**src/rtl/spi_pkg.sv**
```systemverilog
// Shared constants for the SPI master/slave register map: addresses, status
// bit positions, slave FSM encodings and a status-byte packing helper.
package spi_pkg;

  localparam logic SPI_ADDR_CTL  = 1'b0;
  localparam logic SPI_ADDR_DATA = 1'b1;

  localparam int unsigned STAT_RXV   = 0;
  localparam int unsigned STAT_TXE   = 1;
  localparam int unsigned STAT_OVR   = 2;
  localparam int unsigned STAT_SEL   = 3;
  localparam int unsigned STAT_IRQEN = 4;
  localparam int unsigned STAT_BUSY  = 7;

  localparam logic [0:0] SLV_IDLE   = 1'b0;
  localparam logic [0:0] SLV_ACTIVE = 1'b1;

  typedef struct packed {
    logic busy;
    logic irq_en;
    logic selected;
    logic overrun;
    logic tx_empty;
    logic rx_valid;
  } spi_status_t;

  function automatic logic [7:0] spi_pack_status(input spi_status_t s);
    logic [7:0] r;
    r = 8'h00;
    r[STAT_RXV]   = s.rx_valid;
    r[STAT_TXE]   = s.tx_empty;
    r[STAT_OVR]   = s.overrun;
    r[STAT_SEL]   = s.selected;
    r[STAT_IRQEN] = s.irq_en;
    r[STAT_BUSY]  = s.busy;
    return r;
  endfunction

endpackage

```
**src/rtl/spi_pin_sync.sv**
```systemverilog
// Two-flop synchroniser for one asynchronous SPI pin, with an extra
// history flop producing single-cycle rise/fall pulses.
module spi_pin_sync (
  input  logic i_clk,
  input  logic i_reset_n,
  input  logic i_pin,
  output logic o_level,
  output logic o_rise,
  output logic o_fall
);

  logic meta_q, meta_d;
  logic sync_q, sync_d;
  logic prev_q, prev_d;

  always_comb begin
    meta_d = i_pin;
    sync_d = meta_q;
    prev_d = sync_q;
  end

  always_ff @(posedge i_clk) begin
    if (!i_reset_n) begin
      meta_q <= 1'b0;
      sync_q <= 1'b0;
      prev_q <= 1'b0;
    end else begin
      meta_q <= meta_d;
      sync_q <= sync_d;
      prev_q <= prev_d;
    end
  end

  assign o_level = sync_q;
  assign o_rise  = sync_q & ~prev_q;
  assign o_fall  = ~sync_q & prev_q;

endmodule

```
**src/rtl/spi_slave.sv**
```systemverilog
// SPI mode-0 responder with single-buffered rx/tx and a 1-bit-address CPU port.
// Define SPI_SLAVE_OVR_EN to keep the old rx byte and flag overrun instead of overwriting.
module spi_slave
  import spi_pkg::*;
#(
  parameter bit IRQ_ON_OVR = 1'b1
) (
  input  logic       i_clk,
  input  logic       i_reset_n,
  input  logic       i_addr,
  input  logic       i_cs,
  input  logic       i_we,
  input  logic [7:0] i_dat,
  output logic [7:0] o_dat,
  input  logic       i_sck,
  input  logic       i_mosi,
  input  logic       i_ss,
  output logic       o_miso,
  output logic       o_irq
);

  logic sck_level, sck_rise, sck_fall;
  logic mosi_level, mosi_rise, mosi_fall;
  logic ss_level, ss_rise, ss_fall;
  logic unused_pins;

  spi_pin_sync u_sync_sck (
    .i_clk     (i_clk),
    .i_reset_n (i_reset_n),
    .i_pin     (i_sck),
    .o_level   (sck_level),
    .o_rise    (sck_rise),
    .o_fall    (sck_fall)
  );

  spi_pin_sync u_sync_mosi (
    .i_clk     (i_clk),
    .i_reset_n (i_reset_n),
    .i_pin     (i_mosi),
    .o_level   (mosi_level),
    .o_rise    (mosi_rise),
    .o_fall    (mosi_fall)
  );

  spi_pin_sync u_sync_ss (
    .i_clk     (i_clk),
    .i_reset_n (i_reset_n),
    .i_pin     (i_ss),
    .o_level   (ss_level),
    .o_rise    (ss_rise),
    .o_fall    (ss_fall)
  );

  assign unused_pins = sck_level ^ mosi_rise ^ mosi_fall;

  logic [0:0] state_q, state_d;
  logic [2:0] bit_cnt_q, bit_cnt_d;
  logic [7:0] rx_sh_q, rx_sh_d;
  logic [7:0] tx_sh_q, tx_sh_d;
  logic [7:0] rx_buf_q, rx_buf_d;
  logic [7:0] tx_buf_q, tx_buf_d;
  logic       rx_valid_q, rx_valid_d;
  logic       tx_empty_q, tx_empty_d;
  logic       overrun_q, overrun_d;
  logic       irq_en_q, irq_en_d;
  logic       skip_fall_q, skip_fall_d;

  logic       rd_data, wr_data, wr_ctl;
  logic       byte_done;
  logic [7:0] rx_byte;
  logic [7:0] tx_load_val;

  always_comb begin
    state_d     = state_q;
    bit_cnt_d   = bit_cnt_q;
    rx_sh_d     = rx_sh_q;
    tx_sh_d     = tx_sh_q;
    rx_buf_d    = rx_buf_q;
    tx_buf_d    = tx_buf_q;
    rx_valid_d  = rx_valid_q;
    tx_empty_d  = tx_empty_q;
    overrun_d   = overrun_q;
    irq_en_d    = irq_en_q;
    skip_fall_d = skip_fall_q;
    byte_done   = 1'b0;

    rd_data     = i_cs & ~i_we & (i_addr == SPI_ADDR_DATA);
    wr_data     = i_cs & i_we & (i_addr == SPI_ADDR_DATA);
    wr_ctl      = i_cs & i_we & (i_addr == SPI_ADDR_CTL);
    rx_byte     = {rx_sh_q[6:0], mosi_level};
    tx_load_val = tx_empty_q ? 8'h00 : tx_buf_q;

    if (rd_data) begin
      rx_valid_d = 1'b0;
    end
    if (wr_ctl) begin
      irq_en_d = i_dat[STAT_IRQEN];
      if (i_dat[STAT_OVR]) begin
        overrun_d = 1'b0;
      end
    end

    case (state_q)
      SLV_IDLE: begin
        bit_cnt_d   = 3'd0;
        skip_fall_d = 1'b0;
        if (ss_rise) begin
          state_d    = SLV_ACTIVE;
          tx_sh_d    = tx_load_val;
          tx_empty_d = 1'b1;
        end
      end
      SLV_ACTIVE: begin
        if (ss_fall) begin
          state_d     = SLV_IDLE;
          bit_cnt_d   = 3'd0;
          skip_fall_d = 1'b0;
        end else if (sck_rise) begin
          rx_sh_d = rx_byte;
          if (bit_cnt_q == 3'd7) begin
            bit_cnt_d   = 3'd0;
            byte_done   = 1'b1;
            tx_sh_d     = tx_load_val;
            tx_empty_d  = 1'b1;
            skip_fall_d = 1'b1;
          end else begin
            bit_cnt_d = bit_cnt_q + 3'd1;
          end
        end else if (sck_fall) begin
          // The fall after a byte's last rise must not shift out the freshly reloaded MSB.
          if (skip_fall_q) begin
            skip_fall_d = 1'b0;
          end else begin
            tx_sh_d = {tx_sh_q[6:0], 1'b0};
          end
        end
      end
      default: begin
        state_d = SLV_IDLE;
      end
    endcase

`ifdef SPI_SLAVE_OVR_EN
    if (byte_done) begin
      if (rx_valid_q && !rd_data) begin
        overrun_d = 1'b1;
      end else begin
        rx_buf_d   = rx_byte;
        rx_valid_d = 1'b1;
      end
    end
`else
    if (byte_done) begin
      rx_buf_d   = rx_byte;
      rx_valid_d = 1'b1;
    end
    overrun_d = 1'b0;
`endif

    // A CPU write in the reload cycle stays buffered for the next byte.
    if (wr_data) begin
      tx_buf_d   = i_dat;
      tx_empty_d = 1'b0;
    end
  end

  always_ff @(posedge i_clk) begin
    if (!i_reset_n) begin
      state_q     <= SLV_IDLE;
      bit_cnt_q   <= 3'd0;
      rx_sh_q     <= 8'h00;
      tx_sh_q     <= 8'h00;
      rx_buf_q    <= 8'h00;
      tx_buf_q    <= 8'h00;
      rx_valid_q  <= 1'b0;
      tx_empty_q  <= 1'b1;
      overrun_q   <= 1'b0;
      irq_en_q    <= 1'b0;
      skip_fall_q <= 1'b0;
    end else begin
      state_q     <= state_d;
      bit_cnt_q   <= bit_cnt_d;
      rx_sh_q     <= rx_sh_d;
      tx_sh_q     <= tx_sh_d;
      rx_buf_q    <= rx_buf_d;
      tx_buf_q    <= tx_buf_d;
      rx_valid_q  <= rx_valid_d;
      tx_empty_q  <= tx_empty_d;
      overrun_q   <= overrun_d;
      irq_en_q    <= irq_en_d;
      skip_fall_q <= skip_fall_d;
    end
  end

  spi_status_t status;

  always_comb begin
    status.busy     = (bit_cnt_q != 3'd0);
    status.irq_en   = irq_en_q;
    status.selected = ss_level;
    status.overrun  = overrun_q;
    status.tx_empty = tx_empty_q;
    status.rx_valid = rx_valid_q;
    o_dat = (i_addr == SPI_ADDR_DATA) ? rx_buf_q : spi_pack_status(status);
  end

  assign o_miso = (state_q == SLV_ACTIVE) & tx_sh_q[7];
  assign o_irq  = irq_en_q & (rx_valid_q | (IRQ_ON_OVR & overrun_q));

endmodule

```
**config.mk**
```make
export PLATFORM = asap7
export DESIGN_NAME = spi_slave
export DESIGN_NICKNAME = d
export VERILOG_FILES = /design/src/rtl/spi_pkg.sv /design/src/rtl/spi_pin_sync.sv /design/src/rtl/spi_slave.sv
export SDC_FILE = /design/constraint.sdc
export NUM_CORES = 1
export LEC_CHECK = 0
export BUFFER_PORTS_ARGS = -buffer_cell BUFx2_ASAP7_75t_R
export CORE_MARGIN = 1.5
export CORE_UTILIZATION = 30
export CORNER = BC
export DETAILED_ROUTE_END_ITERATION = 10
export PLACE_DENSITY = 0.48
export SYNTH_ARGS = -nofsm -noshare
export SYNTH_HDL_FRONTEND = slang
export SYNTH_SLANG_ARGS = --single-unit
```
**constraint.sdc**
```tcl
# times in ps, capacitances in fF
create_clock -name i_clk -period 322 [get_ports i_clk]
set_clock_uncertainty 15 [all_clocks]
set_input_delay 32.2 -clock i_clk [delete_from_list [all_inputs] [get_ports i_clk]]
set_output_delay 32.2 -clock i_clk [all_outputs]
set_load 0.5 [all_outputs]
```
==> results by group, run 1 <==
Run status
  – Status: finished clean

Floorplanning
  – Starting Density: 31.1%
  – Die width: 13.0 um
  – IO Pins: 26
  – Core ar.: 97.1 um2
  – Total Die Area: 170 um2
  – Row cnt: 36
  – Chip height: 13.0 um

Critical path
  – CP top delay family: compound AO/OA/AOI/OAI gates
  – Crit Reg-Reg Startpoint: state_q
  – Worst setup startpoint: state_q
  – Crit end category: register
  – Buf/Inv on CP: 1
  – CP Class: reg2reg
  – Startpoint Class: register
  – CP Cell Sequence: INVx1 -> OA21x2 -> AO21x1 -> NAND2x2 -> OA211x2
  – Crit path arrival time: 215 ps
  – Slowest-stage cell, CP: DFFHQNx1
  – Crit Path Max Fanout: 9
  – Critical Path RT: 340 ps
  – Max stage delay on crit path: 53 ps

Power and ir drop
  – Sw Ratio: 25.1%
  – Logic pwr share: 11.7%
  – Flop pwr share: 60.0%
  – Clock power share: 28.3%
  – Net Switching: 0.0000982 W
  – VDD IR max: 2930 uV
  – P per Cell Area: 11300 nW/um2
  – Pint: 0.000292 W
  – Leakage Power: 21.5 nW

Placement
  – I/O Buffers: 25
  – Hpwl dp: 372 um
  – RePlAce Congestion: 0.494

Detailed routing
  – 1st-iter DRT viols: 41
  – Post-DR wirelength/cell: 1.60 um
  – Via Count: 1951
  – Final wirelength: 537 um
  – DRC viols: 0
  – DR pass1 iterations: 2
  – Vias per Instance: 5.82
  – Detail Route Antenna Nets: 0

Synthesis
  – Flops & latches, synth: 47
  – Seq/Total Area, Yosys: 45.4%
  – Post-synth top area share: 45.4%
  – Yosys warnings: 1
  – Synth area leaders: DFFHQNx1, OA211x2, NAND2x1, INVx1, AO21x1
  – Synth area leader: DFFHQNx1
  – Cells after synthesis: 228
  – Cell Area, Synth: 30.2 um2
  – Syn_nets: 244
  – Yosys cell types: 26
  – Avg Cell Area, Syn: 0.132 um2

Clock network
  – Postcts setup bufs: 0
  – Clock transition at path regs: 31 ps
  – Clk buf depth: 2
  – CTS buffer count: 5
  – CTS tree: done
  – CTS sink cnt: 47
  – H-tree depth: 2
  – Skew-Pair Late Insertion Delay: 41 ps
  – Clk root buf: BUFx2

Timing
  – Max Freq: 5070 MHz
  – RSZ-0062 raised after global routing: no
  – Setup TNS: 0 ps
  – Final Hold Vio Count: 0
  – Final Critical Period: 197 ps
  – Fin. max-slew vios: 0
  – Setup-failing EPs final: 0
  – Slew HR: 68.8%
  – Final Cycle Share: 61.3%
  – Hold WS: 6.49 ps
  – Least-Margin Pin Slew: 100 ps

GRT
  – Vias in the first global route: 1913
  – GR Util M3: 7.71%
  – GRT Total Usage: 4.00%
  – M2 usage: 8.93%
  – Largest net degree at the start of global routing: 45
  – GRT busiest layer: M2
  – GR Util M4: 1.52%
  – GR Overflow Total: 0
  – Global-route wire length before repair: 868 um

Finish
  – Diodes inserted: 0
  – Share of layout cells above drive strength 1: 40.3%
  – Most frequent cells in the layout: DFFHQNx1, BUFx2, INVx1, OA211x2, NAND2x1
  – Commonest non-fill, non-tap cell in the layout: DFFHQNx1
  – Area delta synth->final: 14.4%
  – Nets: 278

Job
  – Number of max-cap violations: 0

Min path
  – Hold_sp: i_dat[3]
  – Min-Delay Path Class: in2reg
-- logic make-up after synthesis --
logic type | synth area share [%]
and+or+nand+nor | 21.3
AOI/OAI and AO/OA | 23.1
DFF | 45.4
buffers and inverters | 9.17
xor gates and xnor gates | 1.06
-- path summary, 6_finish.rpt --
kind,to,cells after the start,slack [ps]
max,tx_sh_q[1],5,125
min,tx_buf_q[3],3,6
max reg2reg,tx_sh_q[1],5,125
min reg2reg,u_sync_sck.o_level,1,19
-- power groups by stage --
stage / combinational [W] / clock, W / sequential (W)
6_report: 0.0000458 / 0.000110 / 0.000234
5_1_grt: 0.0000485 / 0.000119 / 0.000235
4_1_cts: 0.0000462 / 0.000113 / 0.000235
3_5_place_dp: 0.0000424 / 0 / 0.000243
3_3_place_gp: 0.0000424 / 0 / 0.000243
2_1_floorplan: 0.0000354 / 0 / 0.000242
-- synthesized netlist by cell type --
cell and number:
NAND2x2 1, BUFx6f 2, AND3x1 6, XOR2x2 2, OAI22x1 1, AND2x6 1, INVx1 32, AND4x1 2
AND3x4 1, AO21x1 13, OR2x2 2, NOR3x1 1, AND2x2 8, NAND2x1 30, OA211x2 31, INVx2 2
OAI21x1 8, BUFx2 6, BUFx3 3, AOI21x1 1, BUFx12f 1, OR3x1 10, AND4x2 1, NOR2x1 6
OA21x2 10, DFFHQNx1 47
-- per-layer routing --
layer | share of wire (%) | up-vias | routed length [um]
M1 | - | 825 | -
M2 | 44 | 1043 | 236
M3 | 47 | 59 | 253
M4 | 5.6 | 24 | 30
M5 | 3.0 | 0 | 16
M6 | 0 | 0 | 0
M7 | 0 | - | 0
-- state kept, by name, indices dropped and copies added (netlist names) --
name	count
rx_sh_q	7
bit_cnt_q	3
tx_empty_q	1
u_sync_sck.prev_q	1
u_sync_sck.meta_q	1
skip_fall_q	1
state_q	1
u_sync_ss.o_level	1
u_sync_mosi.meta_q	1
rx_buf_q	8
u_sync_sck.o_level	1
u_sync_ss.prev_q	1
u_sync_mosi.o_level	1
rx_valid_q	1
tx_buf_q	8
irq_en_q	1
tx_sh_q	8
u_sync_ss.meta_q	1
-- through the flow --
stage	power [W]	cells	setup slack, ps	util, %	cell area [um2]
final	0.000391	335	125	35.6	34.6
after global routing	0.000402	335	118	35.6	34.6
after CTS	0.000394	335	125	35.6	34.6
after detailed placement	0.000286	313	124	33.8	32.9
after global placement	0.000286	313	126	33.8	32.9
after floorplan	0.000278	228	142	-	30.2
-- tightest hold or removal path, delay by kind of cell --
family	cells	cell delay, ps
buf+inv	2	23
compound gates	1	21
-- cell type report --
class | instances | area, um2
sequential | 47 | 13.7
multi-input combinational | 135 | 13.7
clock buffer | 8 | 0.671
timing repair buffer | 39 | 2.84
fill | 488 | 62.5
inverter | 34 | 1.52
tap | 72 | 2.10
-- what timing repair did --
item	CTS	global route
hold endpoints to repair	11	0
resized for setup	0	0
hold buffers	14	0
Note: power is estimated with default switching activity, not from simulation.
==> run 2: changes to the inputs <==
Settings changed: PLACE_DENSITY 0.48 to 0.5.
Clock period 322 ps to 180 ps, I/O delays scaled along.
==> run 2 against run 1 <==
Net effect: the run now ends with negative setup slack unresolved; power up 100%; wire length up 0.74%; sequential power up 79%; register-to-register slack worse by 120 ps; combinational power up 120%; global-route usage up 0.12 points; clock power up 140%; via count up 5.9%; largest cell class unchanged; highest routed layer unchanged.
==> results by group, run 2 (synthesized netlist as in run 1, its figures left out) <==
Run status
  – Status: finished with violations (was finished clean)
  – Violated checks: negative setup slack

Finish
  – Commonest non-fill, non-tap cell in the layout: BUFx2 (was DFFHQNx1)
  – Biggest regs: rx_buf_q x8, tx_buf_q x8, tx_sh_q x8 (unchanged)
  – Most frequent cells in the layout: BUFx2, DFFHQNx1, INVx1, OA211x2, NAND2x1 (was DFFHQNx1, BUFx2, INVx1, OA211x2, NAND2x1)
  – Area delta synth->final: 27.0% (was 14.4%)
  – Diodes inserted: 0 (unchanged)
  – Nets: 319 (was 278)
  – Share of layout cells above drive strength 1: 49.0% (was 40.3%)
  – Fill cell count: 514 (was 488)

Critical path
  – CP Cell Sequence: BUFx3 -> AND4x2 -> AOI21x1 -> BUFx3 (was INVx1 -> OA21x2 -> AO21x1 -> NAND2x2 -> OA211x2)
  – Buf/Inv on CP: 2 (was 1)
  – Crit Path Max Fanout: 2 (was 9)
  – CP Class: reg2out (was reg2reg)
  – CP top delay family: flip-flops (was compound AO/OA/AOI/OAI gates)
  – Startpoint Class: register (unchanged)
  – Top cell by count, worst path: BUFx3
  – Critical Path RT: 147 ps (was 340 ps)
  – Max stage delay on crit path: 44 ps (was 53 ps)
  – Crit path arrival time: 151 ps (was 215 ps)
  – Slowest-stage cell, CP: DFFHQNx1 (unchanged)
  – Crit end category: output pin (was register)

Detailed routing
  – Detail Route Antenna Nets: 0 (unchanged)
  – DRC viols: 0 (unchanged)
  – M4 wire len: 35 um (was 30 um)
  – DR pass1 iterations: 5 (was 2)
  – Post-DR wirelength/cell: 1.44 um (was 1.60 um)
  – Final wirelength: 541 um (was 537 um)
  – Top layer in use: M5 (unchanged)
  – Vias per Instance: 5.49 (was 5.82)
  – 1st-iter DRT viols: 69 (was 41)
  – Via Count: 2066 (was 1951)
  – M3 routed WL: 266 um (was 253 um)
  – WL M2: 216 um (was 236 um)

Power and ir drop
  – Clock power share: 34.1% (was 28.3%)
  – Sw Ratio: 24.4% (was 25.1%)
  – Flop pwr share: 53.1% (was 60.0%)
  – VDD IR max: 11600 uV (was 2930 uV)
  – P per Cell Area: 20600 nW/um2 (was 11300 nW/um2)
  – Tot Pwr: 0.000789 W (was 0.000391 W)
  – Pint: 0.000596 W (was 0.000292 W)
  – Logic pwr share: 12.7% (was 11.7%)
  – Leakage Power: 25.5 nW (was 21.5 nW)
  – Net Switching: 0.000192 W (was 0.0000982 W)

Timing
  – Setup TNS: -3.66 ps (was 0 ps)
  – Least-Margin Pin Slew: 55.3 ps (was 100 ps)
  – Final Critical Period: 184 ps
  – Slew HR: 82.7% (was 68.8%)
  – RSZ-0062 raised after global routing: yes (was no)
  – Final worst slack: -3.66 ps (was 125 ps)
  – Max Freq: 5440 MHz
  – Fin. max-slew vios: 0 (unchanged)
  – Final Hold Vio Count: 0 (unchanged)
  – Final Cycle Share: 102%
  – Setup-failing EPs final: 1 (was 0)

Clock network
  – CTS sink cnt: 47 (unchanged)
  – Clk root buf: BUFx2 (unchanged)
  – Skew-Pair Late Insertion Delay: 43 ps (was 41 ps)
  – Clk buf depth: 2 (unchanged)
  – CTS buffer count: 5 (unchanged)
  – H-tree depth: 2 (unchanged)
  – CTS tree: done (unchanged)
  – Clock transition at path regs: 33 ps (was 31 ps)

GRT
  – Largest net degree at the start of global routing: 24 (was 45)
  – Global-route wire length before repair: 886 um (was 868 um)
  – GRT Total Usage: 4.13% (was 4.00%)
  – GR Overflow Total: 0 (unchanged)
  – Vias in the first global route: 2040 (was 1913)

Placement
  – Hpwl dp: 383 um (was 372 um)
  – Setup WS pre-CTS: 4.07 ps (was 124 ps)
  – I/O Buffers: 25 (unchanged)
  – RePlAce Congestion: 0.504 (was 0.494)

Floorplanning
  – Die width: 13.0 um (unchanged)
  – Core ar.: 97.1 um2 (unchanged)
  – Row cnt: 36 (unchanged)
  – IO Pins: 26 (unchanged)
  – Starting Density: 31.1% (unchanged)
  – Chip height: 13.0 um (unchanged)
  – Total Die Area: 170 um2 (unchanged)

Min path
  – Min-Delay Path Class: in2reg (unchanged)

Job
  – Number of max-cap violations: 0 (unchanged)
run 2: path summary, 6_finish.rpt:
check | slack, ps | endpoint | startpoint | cells after the start
setup / recovery | -4 | o_dat[7] | bit_cnt_q[1] | 4
hold / removal | 2 | tx_buf_q[1] | i_dat[1] | 4
setup reg to reg | 6 | rx_valid_q | state_q | 6
hold reg to reg | 20 | u_sync_mosi.o_level | u_sync_mosi.meta_q | 1
run 2: layout make-up:
cell class | instances | area (um2) | share of cell area [%]
Clock buffer | 7 | 0.919 | 2.39
Multi-Input combinational cell | 135 | 13.8 | 36.0
Tap cell | 72 | 2.10 | 5.47
Inverter | 34 | 1.53 | 3.99
Timing Repair Buffer | 80 | 6.18 | 16.1
Clock inverter | 1 | 0.102 | 0.266
Sequential cell | 47 | 13.7 | 35.7
run 2: worst reg2reg max path: stages (launching register included):
cell and delay, ps:
DFFHQNx1 45, INVx1 12, OA21x2 19, BUFx6f 15
AND2x6 24, OA21x2 25, BUFx2 12
run 2: timing repair:
item                       4_1_cts  5_1_grt
pin swaps                        1        2
setup buffers                    2        1
hold buffers                    30        6
setup endpoints to repair        2        8
hold endpoints to repair        13        6
resized for setup                2        2
run 2: power groups by stage:
| stage | combinational, W | sequential, W | clock (W) |
|---|---|---|---|
| floorplan | 0.0000632 | 0.000434 | 0 |
| CTS | 0.0000970 | 0.000419 | 0.000275 |
| global placement | 0.0000838 | 0.000434 | 0 |
| finish | 0.000100 | 0.000419 | 0.000269 |
| global route | 0.000106 | 0.000420 | 0.000286 |
| detailed placement | 0.0000836 | 0.000434 | 0 |
run 2: through the flow:
| stage | cells | util [%] | instance area (um2) | hold slack, ps |
|---|---|---|---|---|
| after floorplan | 228 | - | 30.2 | 5.15 |
| after global placement | 329 | 35.3 | 34.3 | 16.8 |
| after detailed placement | 329 | 35.3 | 34.3 | 16.9 |
| after CTS | 369 | 38.9 | 37.7 | 0.0596 |
| after global routing | 376 | 39.5 | 38.4 | 0.220 |
| final | 376 | 39.5 | 38.4 | 2.46 |
run 2: metal layers:
layer / track usage, % / vias to the layer above
M4: 1.73 / 26
M7: 0 / -
M1: - / 907
M6: 0 / 0
M2: 8.58 / 1070
M5: 1.71 / 0
M3: 8.18 / 63
==> run 3: changes to the inputs <==
Settings changed: SETUP_SLACK_MARGIN set to 20.0, SYNTH_HIERARCHICAL set to 1, SYNTH_MINIMUM_KEEP_SIZE set to 0.
==> run 3 against run 2 <==
Net effect: the flow still finishes with violations (negative setup slack); synthesized cell count up 2.6%; fmax shrank 2.9%; register-to-register slack got worse by 15 ps; sequential cell count unchanged; critical path depth up 3; non-clock buffer count is 17 higher; hold slack better by 0.50 ps; first-iteration DRC count down 10%.
==> results by group, run 3 <==
Min path
  – Min-Delay Path Class: in2reg (unchanged)
  – Hold_sp: i_addr (was i_dat[1])

Clock network
  – CTS tree: done (unchanged)
  – Clk buf depth: 2 (unchanged)
  – Skew-Pair Late Insertion Delay: 40 ps (was 43 ps)
  – Clock transition at path regs: 31 ps (was 33 ps)
  – CTS buffer count: 5 (unchanged)
  – CTS sink cnt: 47 (unchanged)
  – H-tree depth: 2 (unchanged)
  – Clk root buf: BUFx2 (unchanged)

Critical path
  – Critical Path RT: 198 ps (was 147 ps)
  – Crit Reg-Reg Startpoint: u_sync_sck/o_level (was state_q)
  – CP Class: reg2reg (was reg2out)
  – Startpoint Class: register (unchanged)
  – CP top delay family: simple AND/OR/NAND/NOR gates (was flip-flops)
  – Max stage delay on crit path: 47 ps (was 44 ps)
  – Buf/Inv on CP: 3 (was 2)
  – Crit path arrival time: 208 ps (was 151 ps)
  – Worst setup startpoint: u_sync_sck/o_level (was bit_cnt_q[1])
  – Slowest-stage cell, CP: DFFHQNx1 (unchanged)
  – CP Cell Sequence: INVx4 -> AND2x4 -> INVx2 -> OR4x2 -> BUFx6f -> NAND2x1 -> OA211x2 (was BUFx3 -> AND4x2 -> AOI21x1 -> BUFx3)
  – Crit end category: register (was output pin)
  – Crit Path Max Fanout: 7 (was 2)

Placement
  – Hpwl dp: 399 um (was 383 um)
  – RePlAce Congestion: 0.504 (about the same)
  – I/O Buffers: 25 (unchanged)
  – Setup WS pre-CTS: -14.9 ps (was 4.07 ps)

GRT
  – Largest net degree at the start of global routing: 25 (was 24)
  – GRT Total Usage: 4.25% (was 4.13%)
  – GR Overflow Total: 0 (unchanged)
  – Vias in the first global route: 2078 (was 2040)
  – Global-route wire length before repair: 979 um (was 886 um)

Finish
  – Biggest regs: rx_buf_q x8, tx_buf_q x8, tx_sh_q x8 (unchanged)
  – Nets: 338 (was 319)
  – Reg area: 13.7 um2 (about the same)
  – Diodes inserted: 0 (unchanged)
  – Most frequent cells in the layout: BUFx2, DFFHQNx1, BUFx3, OA211x2, INVx1 (was BUFx2, DFFHQNx1, INVx1, OA211x2, NAND2x1)
  – Commonest non-fill, non-tap cell in the layout: BUFx2 (unchanged)
  – Share of layout cells above drive strength 1: 51.6% (was 49.0%)
  – Multi-input combinational cell area: 14.2 um2 (was 13.8 um2)
  – Area delta synth->final: 32.0% (was 27.0%)
  – Core Util, Final: 40.4% (was 39.5%)
  – Fill cell count: 501 (was 514)

Timing
  – Hold WS: 2.96 ps (was 2.46 ps)
  – Fin. max-slew vios: 0 (unchanged)
  – Setup TNS: -115 ps (was -3.66 ps)
  – Slew HR: 80.7% (was 82.7%)
  – Max Freq: 5290 MHz (was 5440 MHz)
  – RSZ-0062 raised after global routing: yes (unchanged)
  – Least-Margin Pin Slew: 61.8 ps (was 55.3 ps)
  – Final Hold Vio Count: 0 (unchanged)
  – Final worst slack: -9.11 ps (was -3.66 ps)
  – Final Critical Period: 189 ps (was 184 ps)
  – Setup-failing EPs final: 17 (was 1)
  – Final Cycle Share: 105% (was 102%)

Run status
  – Status: finished with violations (unchanged)
  – Violated checks: negative setup slack (unchanged)

Floorplanning
  – Chip height: 13.1 um (was 13.0 um)
  – IO Pins: 26 (unchanged)
  – Die width: 13.1 um (was 13.0 um)
  – Row cnt: 37 (was 36)
  – Core ar.: 101 um2 (was 97.1 um2)
  – Starting Density: 30.6% (was 31.1%)
  – Total Die Area: 173 um2 (was 170 um2)

Detailed routing
  – Vias per Instance: 5.75 (was 5.49)
  – Post-DR wirelength/cell: 1.48 um (was 1.44 um)
  – M3 routed WL: 253 um (was 266 um)
  – Detail Route Antenna Nets: 0 (unchanged)
  – Via Count: 2277 (was 2066)
  – Final wirelength: 587 um (was 541 um)
  – DRC viols: 0 (unchanged)
  – 1st-iter DRT viols: 62 (was 69)
  – DR pass1 iterations: 3 (was 5)
  – M4 wire len: 37 um (was 35 um)
  – WL M2: 279 um (was 216 um)

Power and ir drop
  – VDD IR max: 4670 uV (was 11600 uV)
  – Tot Pwr: 0.000737 W (was 0.000789 W)
  – P per Cell Area: 18100 nW/um2 (was 20600 nW/um2)
  – Leakage Power: 28.5 nW (was 25.5 nW)

Synthesis
  – Cells after synthesis: 234 (was 228)
  – Yosys warnings: 35 (was 1)
  – Syn_nets: 250 (was 244)
  – Cell Area, Synth: 30.9 um2 (was 30.2 um2)
  – Avg Cell Area, Syn: 0.132 um2 (about the same)

Job
  – Number of max-cap violations: 0 (unchanged)
==> run 3: cell types whose count changed in the layout (fill, tap and decap cells not counted), moves of 7 or more <==
cell	previous run	this run
NOR2x1	6	15
BUFx3	19	34
BUFx2	65	58
BUFx6f	1	10
NAND2x1	30	18
AND3x1	6	13
OR4x1	0	7
OR3x1	10	3
OA21x2	10	1
==> run 3: final cells by class <==
cell class	count	area share, %
multi-input combinational	137	34.9
inverter	34	4.01
tap	74	5.30
sequential	47	33.7
clock buffer	7	1.75
timing repair buffer	97	20.4
==> run 3: layer usage <==
metal / track usage [%] / vias up / share of wire (%)
M2: 10.7 / 1214 / 48
M3: 7.35 / 91 / 43
M7: 0 / - / 0
M1: - / 953 / -
M5: 1.32 / 0 / 2.9
M6: 0 / 0 / 0
M4: 1.49 / 19 / 6.3
==> run 3: report_power, final <==
part | internal, W | switching [W]
Clock | 0.0000890 | 0.000125
Combinational | 0.0000613 | 0.0000461
Sequential | 0.000406 | 0.00000927
==> run 3: final timing paths <==
check                             end  cells past startpoint  slack (ps)
setup / recovery          rx_buf_q[4]                      7          -9
hold / removal             rx_valid_q                      4           3
hold reg to reg   u_sync_mosi/o_level                      2          28
setup reg to reg          rx_buf_q[4]                      7          -9
==> run 3: repair_timing <==
item | 4_1_cts | 5_1_grt
cloned | 2 | 0
setup buffers | 6 | 5
hold buffers | 32 | 0
setup endpoints to repair | 33 | 36
pin swaps | 10 | 10
hold endpoints to repair | 15 | 0
gates resized for setup | 14 | 6
==> run 3: through the flow <==
stage / std cells / instance area (um2)
final: 396 / 40.7
after global placement: 344 / 35.9
after global routing: 396 / 40.7
after floorplan: 234 / 31.1
after detailed placement: 344 / 35.9
after CTS: 391 / 40.1
==> run 3: worst reg2reg max path, stage delays in order (launching register included) <==
cell	delay [ps]
DFFHQNx1	47
INVx4	8
AND2x4	17
INVx2	6
OR4x2	40
BUFx6f	21
NAND2x1	10
OA211x2	19
